[src/rtl/slave_bus_reader_if.sv]
// Slave output bus seen from slave_bus_reader: arbitration and buffer read
// lines toward the sources, byte stream toward the host-side transmitter.
`timescale 1ns/1ps
interface slave_bus_reader_if #(
  parameter int unsigned NUM_SLAVES = 2,
  parameter int unsigned ADDR_W     = 9
);
  logic [NUM_SLAVES-1:0] sl_arb_request;
  logic [NUM_SLAVES-1:0] sl_arb_grant;
  logic [ADDR_W-1:0]     sl_addr;
  logic [ADDR_W-1:0]     sl_tail;
  logic [8:0]            sl_data;
  logic                  sl_latch_tail;
  logic [7:0]            out_data;
  logic                  out_flag;
  logic                  out_last;
  logic                  out_valid;
  logic                  out_ready;

  modport master (
    input  sl_arb_request, sl_tail, sl_data, out_ready,
    output sl_arb_grant, sl_addr, sl_latch_tail,
           out_data, out_flag, out_last, out_valid
  );

  modport slave (
    output sl_arb_request, sl_tail, sl_data, out_ready,
    input  sl_arb_grant, sl_addr, sl_latch_tail,
           out_data, out_flag, out_last, out_valid
  );
endinterface

[src/rtl/slave_bus_reader.sv]
// Round-robin reader of the ICE slave output bus: grants one source, streams its
// frame out over valid/ready, then commits it. SLAVE_BUS_READER_STATS_EN adds counters.
`timescale 1ns/1ps
module slave_bus_reader #(
  parameter int unsigned NUM_SLAVES = 2,
  parameter int unsigned ADDR_W     = 9
) (
  input  logic               clk,
  input  logic               reset,
  slave_bus_reader_if.master bus,
  output logic               busy
`ifdef SLAVE_BUS_READER_STATS_EN
  ,
  output logic [15:0]        frames_drained,
  output logic [15:0]        bytes_drained
`endif
);

  localparam int unsigned IDX_W = (NUM_SLAVES > 1) ? $clog2(NUM_SLAVES) : 1;

  localparam logic [2:0] S_IDLE    = 3'd0;
  localparam logic [2:0] S_CAPTURE = 3'd1;
  localparam logic [2:0] S_ADDR    = 3'd2;
  localparam logic [2:0] S_DATA    = 3'd3;
  localparam logic [2:0] S_WAIT    = 3'd4;
  localparam logic [2:0] S_COMMIT  = 3'd5;
  localparam logic [2:0] S_RELEASE = 3'd6;

  logic [2:0]            state_q, state_d;
  logic [NUM_SLAVES-1:0] grant_q, grant_d;
  logic [IDX_W-1:0]      g_q, g_d;
  logic [IDX_W-1:0]      rr_q, rr_d;
  logic [ADDR_W-1:0]     tail_q, tail_d;
  logic [ADDR_W-1:0]     addr_q, addr_d;
  logic [ADDR_W-1:0]     head_q [NUM_SLAVES];
  logic [ADDR_W-1:0]     head_d [NUM_SLAVES];
  logic [7:0]            out_data_q, out_data_d;
  logic                  out_flag_q, out_flag_d;
  logic                  out_last_q, out_last_d;
  logic                  out_valid_q, out_valid_d;

  logic [ADDR_W-1:0]     head_cur;
  logic [ADDR_W-1:0]     head_inc;
  logic                  accept;
  logic                  pick_vld;
  logic [IDX_W-1:0]      pick_idx;
  logic [IDX_W-1:0]      cand;

  assign head_cur = head_q[g_q];
  assign head_inc = head_cur + ADDR_W'(1);
  assign accept   = (state_q == S_WAIT) && bus.out_ready;

  // First requester at or after rr_q, scanning with wrap-around.
  always_comb begin
    pick_vld = 1'b0;
    pick_idx = '0;
    cand     = '0;
    for (int unsigned i = 0; i < NUM_SLAVES; i++) begin
      cand = IDX_W'((32'(rr_q) + i) % NUM_SLAVES);
      if (!pick_vld && bus.sl_arb_request[cand]) begin
        pick_vld = 1'b1;
        pick_idx = cand;
      end
    end
  end

  always_comb begin
    state_d     = state_q;
    grant_d     = grant_q;
    g_d         = g_q;
    rr_d        = rr_q;
    tail_d      = tail_q;
    addr_d      = addr_q;
    head_d      = head_q;
    out_data_d  = out_data_q;
    out_flag_d  = out_flag_q;
    out_last_d  = out_last_q;
    out_valid_d = out_valid_q;
    case (state_q)
      S_IDLE: begin
        if (pick_vld) begin
          grant_d           = '0;
          grant_d[pick_idx] = 1'b1;
          g_d               = pick_idx;
          state_d           = S_CAPTURE;
        end
      end
      S_CAPTURE: begin
        tail_d = bus.sl_tail;
        if (bus.sl_tail == head_cur) begin
          state_d = S_COMMIT;
        end else begin
          addr_d  = head_cur;
          state_d = S_ADDR;
        end
      end
      S_ADDR: state_d = S_DATA;
      S_DATA: begin
        out_data_d  = bus.sl_data[7:0];
        out_flag_d  = bus.sl_data[8];
        out_last_d  = (head_inc == tail_q);
        out_valid_d = 1'b1;
        state_d     = S_WAIT;
      end
      S_WAIT: begin
        if (bus.out_ready) begin
          out_valid_d  = 1'b0;
          head_d[g_q]  = head_inc;
          if (out_last_q) begin
            state_d = S_COMMIT;
          end else begin
            // sl_addr is loaded on entry to ADDR so it already shows head during ADDR
            addr_d  = head_inc;
            state_d = S_ADDR;
          end
        end
      end
      S_COMMIT: begin
        head_d[g_q] = tail_q;
        state_d     = S_RELEASE;
      end
      S_RELEASE: begin
        grant_d = '0;
        rr_d    = (g_q == IDX_W'(NUM_SLAVES - 1)) ? '0 : g_q + IDX_W'(1);
        state_d = S_IDLE;
      end
      default: state_d = S_IDLE;
    endcase
  end

  always_ff @(posedge clk) begin
    if (reset) begin
      state_q     <= S_IDLE;
      grant_q     <= '0;
      g_q         <= '0;
      rr_q        <= '0;
      tail_q      <= '0;
      addr_q      <= '0;
      out_data_q  <= '0;
      out_flag_q  <= 1'b0;
      out_last_q  <= 1'b0;
      out_valid_q <= 1'b0;
      for (int unsigned i = 0; i < NUM_SLAVES; i++) begin
        head_q[i] <= '0;
      end
    end else begin
      state_q     <= state_d;
      grant_q     <= grant_d;
      g_q         <= g_d;
      rr_q        <= rr_d;
      tail_q      <= tail_d;
      addr_q      <= addr_d;
      out_data_q  <= out_data_d;
      out_flag_q  <= out_flag_d;
      out_last_q  <= out_last_d;
      out_valid_q <= out_valid_d;
      head_q      <= head_d;
    end
  end

  assign bus.sl_arb_grant  = grant_q;
  assign bus.sl_addr       = addr_q;
  assign bus.sl_latch_tail = (state_q == S_COMMIT);
  assign bus.out_data      = out_data_q;
  assign bus.out_flag      = out_flag_q;
  assign bus.out_last      = out_last_q;
  assign bus.out_valid     = out_valid_q;
  assign busy              = (state_q != S_IDLE);

`ifdef SLAVE_BUS_READER_STATS_EN
  logic [15:0] frames_q;
  logic [15:0] bytes_q;

  always_ff @(posedge clk) begin
    if (reset) begin
      frames_q <= '0;
      bytes_q  <= '0;
    end else begin
      if (state_q == S_COMMIT) frames_q <= frames_q + 16'd1;
      if (accept)              bytes_q  <= bytes_q + 16'd1;
    end
  end

  assign frames_drained = frames_q;
  assign bytes_drained  = bytes_q;
`endif

endmodule
[src/flat_wrapper.sv]
// flat-port wrapper written by rule: the top's interface ports become plain ports
module slave_bus_reader_flat 
#(
  parameter int unsigned NUM_SLAVES = 2,
  parameter int unsigned ADDR_W     = 9
)
  (clk, reset, busy, bus_sl_arb_request, bus_sl_tail, bus_sl_data, bus_out_ready, bus_sl_arb_grant, bus_sl_addr, bus_sl_latch_tail, bus_out_data, bus_out_flag, bus_out_last, bus_out_valid);
  slave_bus_reader_if #(.NUM_SLAVES(NUM_SLAVES), .ADDR_W(ADDR_W)) bus_i ();
  input  logic clk;
  input  logic reset;
  output logic busy;
  input wire logic [$bits(bus_i.sl_arb_request)-1:0] bus_sl_arb_request;
  input wire logic [$bits(bus_i.sl_tail)-1:0] bus_sl_tail;
  input wire logic [$bits(bus_i.sl_data)-1:0] bus_sl_data;
  input wire logic [$bits(bus_i.out_ready)-1:0] bus_out_ready;
  output wire logic [$bits(bus_i.sl_arb_grant)-1:0] bus_sl_arb_grant;
  output wire logic [$bits(bus_i.sl_addr)-1:0] bus_sl_addr;
  output wire logic [$bits(bus_i.sl_latch_tail)-1:0] bus_sl_latch_tail;
  output wire logic [$bits(bus_i.out_data)-1:0] bus_out_data;
  output wire logic [$bits(bus_i.out_flag)-1:0] bus_out_flag;
  output wire logic [$bits(bus_i.out_last)-1:0] bus_out_last;
  output wire logic [$bits(bus_i.out_valid)-1:0] bus_out_valid;
  assign bus_i.sl_arb_request = bus_sl_arb_request;
  assign bus_i.sl_tail = bus_sl_tail;
  assign bus_i.sl_data = bus_sl_data;
  assign bus_i.out_ready = bus_out_ready;
  assign bus_sl_arb_grant = bus_i.sl_arb_grant;
  assign bus_sl_addr = bus_i.sl_addr;
  assign bus_sl_latch_tail = bus_i.sl_latch_tail;
  assign bus_out_data = bus_i.out_data;
  assign bus_out_flag = bus_i.out_flag;
  assign bus_out_last = bus_i.out_last;
  assign bus_out_valid = bus_i.out_valid;
  slave_bus_reader #(.NUM_SLAVES(NUM_SLAVES), .ADDR_W(ADDR_W)) u_core (.clk(clk), .reset(reset), .bus(bus_i), .busy(busy));
endmodule
[config.mk]
export PLATFORM = asap7
export DESIGN_NAME = slave_bus_reader_flat
export DESIGN_NICKNAME = d
export VERILOG_FILES = /design/src/rtl/slave_bus_reader_if.sv /design/src/rtl/slave_bus_reader.sv /design/src/flat_wrapper.sv
export SDC_FILE = /design/constraint.sdc
export NUM_CORES = 1
export LEC_CHECK = 0
export ABC_AREA = 1
export BUFFER_PORTS_ARGS = -buffer_cell BUFx4_ASAP7_75t_R
export CAP_MARGIN = 40
export CELL_PAD_IN_SITES_DETAIL_PLACEMENT = 0
export CELL_PAD_IN_SITES_GLOBAL_PLACEMENT = 1
export CORE_MARGIN = 1
export CORE_UTILIZATION = 46
export CORNER = BC
export CTS_CLUSTER_SIZE = 14
export DETAILED_ROUTE_END_ITERATION = 8
export PLACE_DENSITY_LB_ADDON = 0.1
export SYNTH_ARGS = -nofsm -noshare
export SYNTH_HDL_FRONTEND = slang
export SYNTH_SLANG_ARGS = --single-unit
export TNS_END_PERCENT = 5
[constraint.sdc]
# times in ps, capacitances in fF
create_clock -name clk -period 300 [get_ports clk]
set_input_delay 30 -clock clk [delete_from_list [all_inputs] [get_ports clk]]
set_output_delay 30 -clock clk [all_outputs]
set_load 2 [all_outputs]
==> results.py, run 1 <==
metrics = {
    "global_route": {
        "grt_use_total_pct": 8.13,
        "grt_pass1_vias": 3383,
        "grt_start_max_net_pins": 35,
        "overflow": 0,
        "grt_pass1_wl_um": 1680,
    },
    "worst_setup_path": {
        "cp.arrival_ps": 300,
        "reg2reg_depth": 10,
        "crit_path_end_kind": "register",
        "r2r-end": "u_core.bus.sl_addr[8]$_SDFFE_PP0P_",
        "start_kind": "register",
        "reg2reg_from": "u_core.g_q$_SDFFE_PP0P_",
        "worst_ep_required_time_ps": 333,
        "crit_type": "reg2reg",
        "crit_fanout": 19,
        "r2r_setup_slack_ps": 33,
    },
    "finish": {
        "n_antenna_cell": 0,
        "layout.cells.non_filler": 566,
        "fillers": 637,
        "final_nets": 510,
        "syn_to_final_growth_pct": 13.5,
        "final_util_pct": 53.3,
        "drive_gt1_share_pct": 27.3,
        "fin_area_um2": 59.7,
    },
    "synth": {
        "ys_types": 30,
        "synth_seq_cells": 54,
        "ys.warnings.count": 1,
        "syn_inst": 442,
        "synth_nets": 465,
        "synth-seq-area-share_pct": 30.0,
        "synth_area_per_cell_um2": 0.119,
        "syn_area_um2": 52.5,
    },
    "place": {
        "post-place-cells": 558,
        "finalWeightedCongestion": 0.551,
        "portBuffers": 46,
        "place_ws_ps": 40.5,
        "placed_area_um2": 58.7,
        "dp_hpwl_um": 810,
    },
    "floorplanning": {
        "fp.dieH_um": 12.7,
        "rows": 39,
        "die_width_um": 12.7,
        "start_util_pct": 46.9,
        "ios": 47,
        "coreArea_um2": 112,
        "dieArea_um2": 161,
    },
    "clock_network": {
        "h-tree-depth": 2,
        "clk_path_buf_depth": 2,
        "clockRootBuffer": "BUFx4",
        "cts_hold_buffers": 0,
        "clkTransAtPathRegs_ps": 23,
        "cts_tree": "done",
        "numCtsBuffers": 5,
        "post_cts_resized": 0,
        "cts_sinks": 54,
        "cts_setup_buffers": 0,
        "clk_latency_ps": 45,
    },
    "hold_path": {
        "hold_class": "in2reg",
        "hold_depth": 2,
        "hp-start": "bus_sl_tail[3]",
        "min_to": "u_core.tail_q[3]$_SDFFE_PP0P_",
    },
    "timing": {
        "hold_viol": 0,
        "max_freq_mhz": 3740,
        "timing.final.crit_share_pct": 89.2,
        "setup_viol": 0,
        "layout_min_cycle_time_ps": 267,
        "max-slew-margin-rel_pct": 62.1,
        "skew_ps": 3.15,
        "rsz0062_at_grt": "no",
        "setup_slack_ps": 32.5,
        "tns_ps": 0,
        "worst_pin_slew_ps": 121,
        "slew_violations": 0,
    },
    "routing": {
        "wl_um": 1050,
        "vias": 3593,
        "wl_per_cell_um": 1.85,
        "drt_pre_antenna_iters": 3,
        "antenna_left": 0,
        "viasPerCell": 6.35,
        "drt_iter0_markers": 48,
        "drc": 0,
    },
    "power_and_ir_drop": {
        "powerDensity_nw_per_um2": 16600,
        "ir_drop_uv": 5310,
        "p_leak_nw": 38.3,
    },
    "run_status": {
        "run_status": "finished, final reports clean",
    },
    "job": {
        "maxCapViolations": 0,
    },
}
-- cell families (layout without fill, tap and decap cells) --
family                 Yosys count  count (layout)  synth area share, %
buffers and inverters           90             136                 9.46
flip-flops                      54              54                 30.0
AND/OR/NAND/NOR                143             143                 27.0
AO/OA/AOI/OAI                  138             138                 28.4
XOR/XNOR                        17              17                 5.22
-- worst max-delay path by stage --
stage	start	to	cells after the start
2_1_floorplan	u_core.g_q$_SDFFE_PP0P_	u_core.bus.sl_addr[0]$_SDFFE_PP0P_	11
3_3_place_gp	u_core.g_q$_SDFFE_PP0P_	u_core.bus.sl_addr[8]$_SDFFE_PP0P_	10
3_5_place_dp	u_core.g_q$_SDFFE_PP0P_	u_core.bus.sl_addr[1]$_SDFFE_PP0P_	11
4_1_cts	u_core.g_q$_SDFFE_PP0P_	u_core.bus.sl_addr[8]$_SDFFE_PP0P_	11
5_1_grt	u_core.g_q$_SDFFE_PP0P_	u_core.bus.sl_addr[0]$_SDFFE_PP0P_	10
6_report	u_core.g_q$_SDFFE_PP0P_	u_core.bus.sl_addr[8]$_SDFFE_PP0P_	10
-- cell usage in the layout, fill, tap and decap left out, drive strengths merged, types with 7 or more instances in the layout --
master  netlist  layout
DFFHQN       54      54
AND3         10      10
XOR2         15      15
NAND2        64      64
OA21         23      23
INV          71      73
NAND3        15      15
AOI21        42      42
OAI21        24      24
AND2          7       7
OA211        12      12
AO21         34      34
BUF          19      63
NOR2         41      41
-- stage by stage --
| stage | total power, mW | hold WS [ps] |
|---|---|---|
| CTS | 0.998 | 2.93 |
| global placement | 0.840 | 39.9 |
| detailed placement | 0.841 | 39.9 |
| finish | 0.992 | 4.20 |
| global route | 1.03 | 1.69 |
| floorplan | 0.770 | 35.6 |
-- critical path, stage by stage (launching register included) --
cell	delay [ps]
DFFHQNx1	41
BUFx3	31
NAND2x1	22
OAI21x1	25
XOR2x2	29
NAND3x1	14
NOR3x1	14
AOI21x1	28
BUFx6f	23
NAND3x1	9
AOI21x1	9
-- power breakdown --
group          switching, mW  total [mW]  internal (mW)
registers             0.0297       0.361          0.332
clock network         0.0954       0.163         0.0681
logic                  0.264       0.467          0.203
-- cells in the mapped netlist, drive strengths merged --
library cell  number  area share (%)
BUF               19             3.4
NOR3               2            0.61
DFFHQN            54              30
NAND2             64              11
OAI21             24             5.3
XOR2              15             4.6
AO21              34             5.7
AND3              10             1.7
OR4                1            0.19
OR2                1            0.17
INV               71             6.0
OA211             12             2.7
OR3                2            0.33
NAND3             15             4.6
AO221              1            0.28
OA21              23             4.5
AND2               7             1.2
NOR2              41             7.3
AOI211             2            0.67
XNOR2              2            0.61
AOI21             42             9.3
-- sequential cells by signal, summed over array words and instances, names as in the netlist --
signal,cells
u_core.state_q,3
u_core.tail_q,9
u_core.rr_q,1
u_core.bus.out_data,8
u_core.bus.out_flag,1
u_core.g_q,1
u_core.bus.out_last,1
u_core.bus.out_valid,1
u_core.bus.sl_arb_grant,2
u_core.bus.sl_addr,9
u_core.head_q,18
-- per-layer routing --
metal  part of all wire [%]  vias up  global-route usage, %  wire [um]
M1                        -     1508                      -          -
M2                       42     1941                   19.0        443
M3                       50      113                   16.9        528
M4                      4.8       31                   1.67         50
M5                      2.2        0                   1.80         23
M6                        0        0                      0          0
M7                        0        -                      0          0
-- final cells by class --
type / instances / area, um^2 / area share, %
clock inverter: 2 / 0.190 / 0.318
clock buffer: 6 / 0.744 / 1.25
tap: 78 / 2.27 / 3.81
multi-input combinational: 298 / 31.8 / 53.3
inverter: 71 / 3.16 / 5.30
sequential: 54 / 15.7 / 26.4
timing repair buffer: 57 / 5.72 / 9.58
Note: power is estimated with default switching activity, not from simulation.
==> inputs of run 2 (changes only) <==
--- a/config.mk
+++ b/config.mk
@@ -8,7 +8,7 @@
 export ABC_AREA = 1
 export BUFFER_PORTS_ARGS = -buffer_cell BUFx4_ASAP7_75t_R
 export CAP_MARGIN = 40
-export CELL_PAD_IN_SITES_DETAIL_PLACEMENT = 0
+export CELL_PAD_IN_SITES_DETAIL_PLACEMENT = 1
 export CELL_PAD_IN_SITES_GLOBAL_PLACEMENT = 1
 export CORE_MARGIN = 1
 export CORE_UTILIZATION = 46
==> results.py, run 2 (synthesis results as in run 1) <==
metrics = {
    "run_status": {
        "run_status": "finished, final reports clean",
    },
    "clock_network": {
        "cts_sinks": 54,
        "post_cts_resized": 0,
        "cts_setup_buffers": 0,
        "cts_tree": "done",
        "cts_hold_buffers": 0,
        "clk_path_buf_depth": 2,
        "clkTransAtPathRegs_ps": 23,
        "numCtsBuffers": 5,
        "h-tree-depth": 2,
        "clk_latency_ps": 45,
        "clockRootBuffer": "BUFx4",
    },
    "power_and_ir_drop": {
        "p_leak_nw": 38.3,
        "powerDensity_nw_per_um2": 16600,
        "ir_drop_uv": 5390,
    },
    "finish": {
        "final_util_pct": 53.2,
        "final_nets": 510,
        "multiInputGateArea_um2": 31.8,
        "final_common_cell": "INVx1",
        "n_antenna_cell": 0,
        "regMostFlops": "u_core.head_q",
        "layout.cells.non_filler": 566,
        "syn_to_final_growth_pct": 13.5,
        "drive_gt1_share_pct": 27.3,
        "layout_common_cells": "INVx1 (69), NAND2x1 (61), DFFHQNx1 (54), BUFx4 (51), AOI21x1 (42)",
        "largest_register_ffs": 18,
        "fillers": 839,
        "register_area_um2": 15.7,
        "fin_area_um2": 59.6,
    },
    "floorplanning": {
        "fp.dieH_um": 12.7,
        "die_width_um": 12.7,
        "coreArea_um2": 112,
        "ios": 47,
        "start_util_pct": 46.9,
        "rows": 39,
        "dieArea_um2": 161,
    },
    "place": {
        "post-place-cells": 558,
        "placed_area_um2": 58.7,
        "finalWeightedCongestion": 0.551,
        "portBuffers": 46,
        "place_ws_ps": 39.5,
        "dp_hpwl_um": 864,
    },
    "worst_setup_path": {
        "crit_path_end_kind": "register",
        "reg2reg_from": "u_core.g_q$_SDFFE_PP0P_",
        "path_cells": "BUFx3 -> NAND2x1 -> OAI21x1 -> XOR2x2 -> NAND3x1 -> NOR3x1 -> AOI21x1 -> BUFx6f -> NAND3x1 -> AOI21x1",
        "cp.arrival_ps": 301,
        "r2r_setup_slack_ps": 32,
        "critPathCapture": "u_core.bus.sl_addr[1]$_SDFFE_PP0P_",
        "r2r-end": "u_core.bus.sl_addr[1]$_SDFFE_PP0P_",
        "start_kind": "register",
        "crit_slowest_cell": "DFFHQNx1",
        "crit_type": "reg2reg",
        "crit_fanout": 19,
        "cp-startpoint": "u_core.g_q$_SDFFE_PP0P_",
        "reg2reg_depth": 10,
        "worst_ep_required_time_ps": 333,
        "slowest_delay_ps": 41,
    },
    "timing": {
        "setup_slack_ps": 32.4,
        "rsz0062_at_grt": "no",
        "setup_viol": 0,
        "layout_min_cycle_time_ps": 268,
        "timing.final.crit_share_pct": 89.2,
        "tns_ps": 0,
        "skew_ps": 3.23,
        "hold_viol": 0,
        "max-slew-margin-rel_pct": 62.6,
        "worst_pin_slew_ps": 120,
        "max_freq_mhz": 3740,
        "slew_violations": 0,
    },
    "hold_path": {
        "hold_class": "in2reg",
    },
    "global_route": {
        "grt_pass1_vias": 3614,
        "grt_pass1_wl_um": 1790,
        "grt_use_total_pct": 8.55,
        "grt_start_max_net_pins": 35,
        "overflow": 0,
    },
    "routing": {
        "wl_per_cell_um": 1.93,
        "antenna_left": 0,
        "wl_um": 1090,
        "vias": 3615,
        "viasPerCell": 6.39,
        "drt_iter0_markers": 67,
        "drt_pre_antenna_iters": 3,
        "drc": 0,
    },
    "job": {
        "maxCapViolations": 0,
    },
}
## run 2: cell types whose count changed in the layout (fill, tap and decap cells not counted)
| cell | change |
|---|---|
| BUFx2 | +1 |
| INVx3 | -1 |
| INVx5 | +1 |
| INVx6 | -1 |
## run 2: stage by stage
stage / power [mW] / hold WS [ps]
floorplan: 0.770 / 35.6
global placement: 0.840 / 39.9
detailed placement: 0.844 / 39.9
CTS: 0.999 / 3.20
global route: 1.03 / 2.20
finish: 0.993 / 4.06
## run 2: worst min path at each step
stage / start / to / cells past startpoint
finish: bus_sl_tail[5] / u_core.tail_q[5]$_SDFFE_PP0P_ / 2
global route: bus_sl_tail[3] / u_core.tail_q[3]$_SDFFE_PP0P_ / 2
CTS: bus_sl_tail[3] / u_core.tail_q[3]$_SDFFE_PP0P_ / 2
detailed placement: u_core.head_q[9]$_SDFFE_PP0P_ / u_core.head_q[9]$_SDFFE_PP0P_ / 1
global placement: u_core.head_q[9]$_SDFFE_PP0P_ / u_core.head_q[9]$_SDFFE_PP0P_ / 1
floorplan: bus_sl_tail[6] / u_core.tail_q[6]$_SDFFE_PP0P_ / 1
## run 2: where the power goes
| group | internal (mW) | switching (mW) | leakage (nW) | total (mW) |
|---|---|---|---|---|
| Sequential | 0.332 | 0.0298 | 8.85 | 0.362 |
| Clock | 0.0701 | 0.0931 | 0.734 | 0.163 |
| Combinational | 0.203 | 0.265 | 28.7 | 0.468 |
| Total | 0.605 | 0.388 | 38.3 | 0.993 |
## run 2: final cells by class
class                      instances  share of cell area [%]
inverter                          71                    5.30
sequential                        54                    26.4
timing repair buffer              57                    9.58
clock inverter                     1                   0.171
clock buffer                       7                    1.37
multi-input combinational        298                    53.4
tap                               78                    3.81
## run 2: critical path: cells and delay by family, from the launching register on
kind / cells / cell delay, ps
compound gates: 3 / 62
xor+xnor: 1 / 29
buf+inv: 2 / 54
flops: 1 / 41
simple gates: 4 / 59
## run 2: layer usage
layer	routed length (um)	GRT usage, %	share of wire (%)
M2	458	19.3	42
M3	557	18.5	51
M4	52	1.67	4.8
M5	22	1.72	2.0
M6	0	0	0
M7	0	0	0
